--- config.mk ---
export PLATFORM = ihp-sg13g2
export DESIGN_NAME = packet_assembler
export DESIGN_NICKNAME = d
export VERILOG_FILES = /design/src/rtl/packet_assembler.sv
export SDC_FILE = /design/constraint.sdc
export NUM_CORES = 1
export LEC_CHECK = 0
export ABC_CLOCK_PERIOD_IN_PS = 3300
export BUFFER_PORTS_ARGS = -buffer_cell sg13g2_buf_2
export CORE_ASPECT_RATIO = 1.5
export CORE_MARGIN = 25
export CORE_UTILIZATION = 25
export CTS_CLUSTER_SIZE = 4
export DETAILED_ROUTE_END_ITERATION = 6
export SLEW_MARGIN = 10
export SYNTH_ARGS = -nofsm -noshare
export SYNTH_HDL_FRONTEND = slang
export SYNTH_SLANG_ARGS = --single-unit
--- constraint.sdc ---
create_clock -name clk -period 3.3 [get_ports clk]
set_input_delay 0.66 -clock clk [delete_from_list [all_inputs] [get_ports clk]]
set_output_delay 0.66 -clock clk [all_outputs]
set_load 0.005 [all_outputs]
--- src/rtl/packet_assembler.sv ---
// packet_assembler: collects WORD_WIDTH-bit words into PACKET_WORDS-word packets with padding, flush and idle timeout
//   clk, reset      : clock, synchronous active-high reset
//   in_data/valid   : input word stream; in_ready high when a word can be taken
//   flush           : close the current partial packet now
//   pkt_data/len    : registered packet (word 0 in the low bits) and its real word count
//   pkt_valid/ready : output slot handshake
module packet_assembler #(
    parameter int                    WORD_WIDTH     = 8,
    parameter int                    PACKET_WORDS   = 4,
    parameter logic [WORD_WIDTH-1:0] PAD_WORD       = '0,
    parameter int                    TIMEOUT_CYCLES = 0,
    localparam int                   LW             = $clog2(PACKET_WORDS + 1)
) (
    input  logic                               clk,
    input  logic                               reset,
    input  logic [WORD_WIDTH-1:0]              in_data,
    input  logic                               in_valid,
    output logic                               in_ready,
    input  logic                               flush,
    output logic [PACKET_WORDS*WORD_WIDTH-1:0] pkt_data,
    output logic [LW-1:0]                      pkt_len,
    output logic                               pkt_valid,
    input  logic                               pkt_ready
);
    localparam int TW = $clog2(TIMEOUT_CYCLES + 2);

    typedef enum logic {FILL, HOLD} state_t;

    state_t                            state_q, state_d;
    logic [LW-1:0]                     cnt_q, cnt_d, cnt_new;
    logic [WORD_WIDTH-1:0]             buf_q [PACKET_WORDS];
    logic [WORD_WIDTH-1:0]             buf_d [PACKET_WORDS];
    logic [TW-1:0]                     tmo_q, tmo_d;
    logic [PACKET_WORDS*WORD_WIDTH-1:0] pkt_data_q, pkt_data_d, ld_data;
    logic [LW-1:0]                     pkt_len_q, pkt_len_d;
    logic                              pkt_valid_q, pkt_valid_d;
    logic                              acc, slot_free, tmo_hit, close, load;

    assign in_ready  = !reset && state_q == FILL;
    assign acc       = in_valid && in_ready;
    assign slot_free = !pkt_valid_q || pkt_ready;
    // count including a word accepted this cycle; in HOLD nothing is accepted so it equals cnt_q
    assign cnt_new   = cnt_q + LW'(acc);
    // tmo_q counts completed idle cycles, so the close fires on the TIMEOUT_CYCLES-th idle cycle
    assign tmo_hit   = TIMEOUT_CYCLES != 0 && state_q == FILL && cnt_q != 0 && !acc
                       && int'(tmo_q) + 1 == TIMEOUT_CYCLES;
    assign close     = state_q == FILL && cnt_new != 0
                       && (cnt_new == LW'(PACKET_WORDS) || flush || tmo_hit);
    assign load      = slot_free && (state_q == HOLD || close);

    always_comb begin
        buf_d   = buf_q;
        ld_data = '0;
        for (int k = 0; k < PACKET_WORDS; k++) begin
            if (acc && cnt_q == LW'(k)) buf_d[k] = in_data;
        end
        for (int k = 0; k < PACKET_WORDS; k++) begin
            ld_data[k*WORD_WIDTH +: WORD_WIDTH] = LW'(k) < cnt_new ? buf_d[k] : PAD_WORD;
        end
        pkt_data_d  = load ? ld_data : pkt_data_q;
        pkt_len_d   = load ? cnt_new : pkt_len_q;
        pkt_valid_d = load || (pkt_valid_q && !pkt_ready);
        cnt_d       = load ? '0 : cnt_new;
        state_d     = load ? FILL : close ? HOLD : state_q;
        tmo_d       = (TIMEOUT_CYCLES == 0 || state_q == HOLD || load || close || acc || cnt_new == 0)
                      ? '0 : tmo_q + TW'(1);
    end

    always_ff @(posedge clk) begin
        if (reset) begin
            state_q     <= FILL;
            cnt_q       <= '0;
            buf_q       <= '{default: '0};
            tmo_q       <= '0;
            pkt_data_q  <= '0;
            pkt_len_q   <= '0;
            pkt_valid_q <= 1'b0;
        end else begin
            state_q     <= state_d;
            cnt_q       <= cnt_d;
            buf_q       <= buf_d;
            tmo_q       <= tmo_d;
            pkt_data_q  <= pkt_data_d;
            pkt_len_q   <= pkt_len_d;
            pkt_valid_q <= pkt_valid_d;
        end
    end

    assign pkt_data  = pkt_data_q;
    assign pkt_len   = pkt_len_q;
    assign pkt_valid = pkt_valid_q;
endmodule

==> results.toml, run 1 <==
[clock_tree]
cts-root-buf = "buf_8"
cts_tree = "done"
cts_made_buffers = 17
cts_resized = 0
clk_pin_slew_worst_paths_ns = 0.03
postCtsSetupRepairBufs = 0
numClockSinks = 72
htree_levels = 4
clk_path_buf_depth = 2
clk_latency_ns = 0.29
hold_buffers = 0

[timing]
finalCritPeriodShare_pct = 65.7
hold_violations = 0
whs_ns = 0.296
drv_fanout = 1
rsz0062_at_grt = "false"
fin_crit_ns = 2.17
fin_skew_ns = 0.00573
max_slew_margin_pct = 74.5
worst_pin_slew_ns = 0.640
setup_viol = 0
maxSlewViolCount = 0
clock.fmax_ghz = 0.461
tns_ns = 0

[final_layout]
finalNetCount = 463
area_growth_pct = 27.6
diodes = 0
drive_gt1_share_pct = 15.1

[synth]
ys.warnings.count = 1
synth_cell_types = 28
muxShareOfSynthArea_pct = 10.6
syn-cell-area_mm2 = 0.00602
synth_top_flop_cell = "dfrbpq_1"
synthTopCellsByArea = "dfrbpq_1 (59%), mux2_1 (11%), a22oi_1 (5.8%)"
synth.largest_area_cell = "dfrbpq_1"
synth_comb_area_leader = "simple AND/OR/NAND/NOR gates"
yosysTopAreaCellShare_pct = 58.6
synth_compound_area_share_pct = 7.16
ys_top_cells_by_count = "dfrbpq_1 (72), inv_1 (37), mux2_1 (35), a22oi_1 (32), nor2b_1 (26)"
synth_seq_area_share_pct = 58.6
yosys.area_share.xor_xnor_pct = 0.724
synth_seq_cells = 72
netlist_instances = 310
syn_avg_cell_area_um2 = 19.4
yosys.area_share.simple_pct = 15.3
yosysMostFrequentCell = "dfrbpq_1"

[critical_path]
cp.arrival_ns = 2.33
startpoint_type = "input pin"
r2r_cells = 9
max_stage_delay_ns = 0.32
slowest_stage = "o21ai_1"
cp.depth = 10
cp-end-kind = "register"
cpMostUsedCell = "buf_1"
cp_max_fo = 8
worstPathRequired_ns = 3.46
r2r_slack_ns = 1.39
r2r-end = "pkt_data[9]$_SDFFE_PP0P_"
rr_startpoint = "state_q$_SDFFE_PP0P_"
critPathBufInv = 5
path_delay_family = "buffers and inverters"
crit_path_cell_trace = "buf_2 > or2_1 > inv_2 > buf_1 > and4_1 > nor4_1 > o21ai_1 > buf_1 > buf_1 > a22oi_1"
criticalPathCategory = "input pin to register"

[route]
wl_metal2_mm = 6.81
wl_per_cell_um = 26.3
num_vias = 2410
wl_metal4_um = 194
drt_drc_violations_left = 0
finalWirelength_mm = 12.0
vias_per_cell = 5.29
drt_pass1_iterations = 4
drtIter0Drc = 74
antenna_left = 0
top_layer_used = "Metal4"
wl_metal3_mm = 4.99

[power]
power_mw = 2.81
p_leak_nw = 1020
ir_worst_vdd_mv = 3.28
p_per_area_mw_per_mm2 = 366

[hold_path]
hp-class = "register to register"
holdPathEnd = "pkt_data[29]$_SDFFE_PP0P_"
hold_depth = 2
hp-start = "pkt_data[29]$_SDFFE_PP0P_"

[global_route]
grt-ovfl-total = 0
grt_pass1_vias = 2575
grtUsageTotal_pct = 3.95
grt_antenna_before_repair = 0
grt_max_degree = 17
grt_pass1_wl_mm = 17.8

[floorplanning]
row_count = 49
core_area_mm2 = 0.0234
dieArea_mm2 = 0.0424
dieWidth_um = 177
die_y_um = 240
initial_utilization_pct = 25.7
tap_cells = 0
pin_count = 50

[placement]
hpwl_mm = 9.52
port_buffers = 49
gp_congestion = 0.493

[outcome]
outcome = "complete, but fails checks"
violations = "max-fanout violations"

[run]
cap_violations = 0
## how the worst max path moves through the flow
stage	endpoint	slack (ns)	start
floorplan	pkt_data[16]$_SDFFE_PP0P_	1.60	reset
global placement	pkt_data[4]$_SDFFE_PP0P_	0.96	reset
detailed placement	pkt_data[9]$_SDFFE_PP0P_	0.85	reset
CTS	pkt_data[9]$_SDFFE_PP0P_	1.15	reset
global route	pkt_data[9]$_SDFFE_PP0P_	1.01	reset
finish	pkt_data[9]$_SDFFE_PP0P_	1.13	reset
## flip-flops by register name (all words and copies together) (netlist names)
name       flops
buf_q         32
cnt_q          3
pkt_data      32
pkt_len        3
pkt_valid      1
state_q        1
## cell type report
class	instances	area, um^2
clock buffers	17	749
clock inverters	8	43.5
fillers	1524	15700
inverters	38	209
multi-input cells	179	2030
flip-flops and latches	72	3530
tie cells	72	523
repair buffers	70	597
## metrics by stage
step                instance area [um^2]  cells  worst slack [ns]  util [%]
floorplan                           6530    381              1.60         -
CTS                                 7680    456              1.15      32.8
global route                        7680    456              1.01      32.8
finish                              7680    456              1.13      32.8
detailed placement                  6890    431             0.853      29.5
global placement                    6890    431             0.965      29.5
## layer usage
metal,up-vias,global-route usage [%]
Metal1,1317,-
Metal2,1062,10.4
Metal3,31,5.85
Metal4,0,0
Metal5,-,0
## where the power goes
part / switching (mW) / internal (mW) / total, mW
Sequential: 0.0450 / 1.38 / 1.43
Clock: 0.295 / 0.731 / 1.03
Combinational: 0.198 / 0.157 / 0.355
## worst register-to-register path: stages (launching register included)
cell	delay, ns
dfrbpq_1	0.19
or2_1	0.15
inv_2	0.07
buf_1	0.16
and4_1	0.23
nor4_1	0.09
o21ai_1	0.32
buf_1	0.24
buf_1	0.21
a22oi_1	0.12
## kinds of logic after synthesis
logic type,Yosys count
simple gates,101
other cells,1
mux,35
buf+inv,58
compound gates,40
flops,72
xor+xnor,3
## cell usage in the layout, fill, tap and decap left out, types with 2 or more instances in the layout
master	synthesis	routed
buf_2	2	49
nand4_1	11	11
dfrbpq_1	72	72
buf_16	0	16
inv_1	37	45
and4_1	2	2
tiehi	1	72
mux2_1	35	35
nor2b_1	26	26
nor2_1	10	10
o21ai_1	2	2
nand2_1	18	18
and2_1	18	18
nor4_1	2	2
buf_1	10	21
a21oi_1	4	4
xnor2_1	3	3
nand3_1	9	9
a22oi_1	32	32
Note: power is estimated with default switching activity, not from simulation.
==> run 2, diff against run 1 <==
Settings changed: ABC_CLOCK_PERIOD_IN_PS 3300 to 2000.
Clock period 3.3 ns to 2 ns, I/O delays scaled along.
==> results.toml, run 2 (synthesized netlist as in run 1, its figures left out) <==
[clock_tree]
htree_levels = 4
numClockSinks = 72
hold_buffers = 0
postCtsSetupRepairBufs = 0
cts_tree = "done"
cts_resized = 0
clk_pin_slew_worst_paths_ns = 0.03
cts_made_buffers = 17
cts-root-buf = "buf_8"
clk_latency_ns = 0.29
clk_path_buf_depth = 2

[timing]
setup_viol = 0
fin_skew_ns = 0.00874
drv_fanout = 1
hold_violations = 0
maxSlewViolCount = 0
finalCritPeriodShare_pct = 75.9
worst_pin_slew_ns = 0.381
layout_setup_ws_ns = 0.482
max_slew_margin_pct = 84.8
rsz0062_at_grt = "false"
clock.fmax_ghz = 0.659
fin_crit_ns = 1.52
tns_ns = 0

[placement]
gp_congestion = 0.493
pre_cts_ws_ns = 0.195
hpwl_mm = 9.46
port_buffers = 49
dpl-instance-area_mm2 = 0.00694

[final_layout]
drive_gt1_share_pct = 15.4
register_area_mm2 = 0.00353
fin_util_pct = 33.1
finalNetCount = 468
nFillCells = 1549
area_growth_pct = 28.5
multi_input_area_mm2 = 0.00203
layout_common_cells = "dfrbpq_1 (72), tiehi (72), buf_2 (50)"
final_cell_area_mm2 = 0.00773
diodes = 0

[critical_path]
startpoint_type = "register"
rr_startpoint = "state_q$_SDFFE_PP0P_"
cp.arrival_ns = 1.68
worstPathRequired_ns = 2.16
r2r_slack_ns = 0.48
r2r-end = "pkt_data[0]$_SDFFE_PP0P_"
cp-end-kind = "register"
r2r_cells = 8
criticalPathCategory = "register to register"
cp_max_fo = 8

[floorplanning]
pin_count = 50
die_y_um = 240
row_count = 49
initial_utilization_pct = 25.7
dieArea_mm2 = 0.0424
tap_cells = 0
core_area_mm2 = 0.0234
dieWidth_um = 177

[route]
wl_metal2_mm = 6.85
top_layer_used = "Metal4"
antenna_left = 0
vias_per_cell = 5.27
wl_metal4_um = 98
drt_drc_violations_left = 0
finalWirelength_mm = 11.9
drtIter0Drc = 111
wl_metal3_mm = 4.92
wl_per_cell_um = 25.7
num_vias = 2428
drt_pass1_iterations = 4

[hold_path]
hp-start = "pkt_data[24]$_SDFFE_PP0P_"
hp-class = "register to register"
hold_depth = 2
holdPathEnd = "pkt_data[24]$_SDFFE_PP0P_"

[outcome]
violations = "max-fanout violations"
outcome = "complete, but fails checks"

[power]
p_leak_nw = 1010
p_per_area_mw_per_mm2 = 602
ir_worst_vdd_mv = 8.76

[global_route]
grt_pass1_wl_mm = 18.1
grt_antenna_before_repair = 0
grtUsageTotal_pct = 3.93
grt_max_degree = 17
grt_pass1_vias = 2641
grt-ovfl-total = 0

[run]
cap_violations = 0
## run 2: final cells by class
| class | count | area share (%) |
|---|---|---|
| Sequential cell | 72 | 45.6 |
| Multi-Input combinational cell | 179 | 26.3 |
| Clock buffer | 17 | 9.69 |
| Timing Repair Buffer | 75 | 8.42 |
| Tie cell | 72 | 6.76 |
| Inverter | 38 | 2.70 |
| Clock inverter | 8 | 0.563 |
## run 2: worst max-delay path by stage
stage                              start                   endpoint  depth (start not counted)
CTS                 state_q$_SDFFE_PP0P_   pkt_data[1]$_SDFFE_PP0P_                          8
global placement                   reset   pkt_data[1]$_SDFFE_PP0P_                          9
global route        state_q$_SDFFE_PP0P_   pkt_data[0]$_SDFFE_PP0P_                          8
floorplan                          reset  pkt_data[16]$_SDFFE_PP0P_                          8
detailed placement                 reset   pkt_data[0]$_SDFFE_PP0P_                          9
finish              state_q$_SDFFE_PP0P_   pkt_data[0]$_SDFFE_PP0P_                          8
## run 2: routing by layer
layer,global-route usage (%),vias up
Metal4,0,0
Metal5,0,-
Metal2,10.4,1075
Metal3,5.79,24
Metal1,-,1329
## run 2: stage by stage
step | total power, mW | hold WS (ns) | std cells
after CTS | 4.72 | 0.301 | 461
final | 4.65 | 0.297 | 461
after global placement | 2.99 | 0.289 | 436
after global routing | 4.86 | 0.316 | 461
after detailed placement | 3.00 | 0.289 | 436
after floorplan | 2.72 | 0.282 | 381
## run 2: worst max-delay path, cell delays in order (launching register included)
cell	delay, ns
dfrbpq_1	0.19
or2_1	0.15
inv_2	0.07
and4_1	0.21
nor4_1	0.08
o21ai_1	0.13
buf_1	0.22
buf_1	0.21
a22oi_1	0.12
## run 2: power by group
part | total (mW) | switching, mW | internal, mW
combinational | 0.601 | 0.330 | 0.271
clock | 1.70 | 0.492 | 1.21
sequential | 2.35 | 0.0703 | 2.28
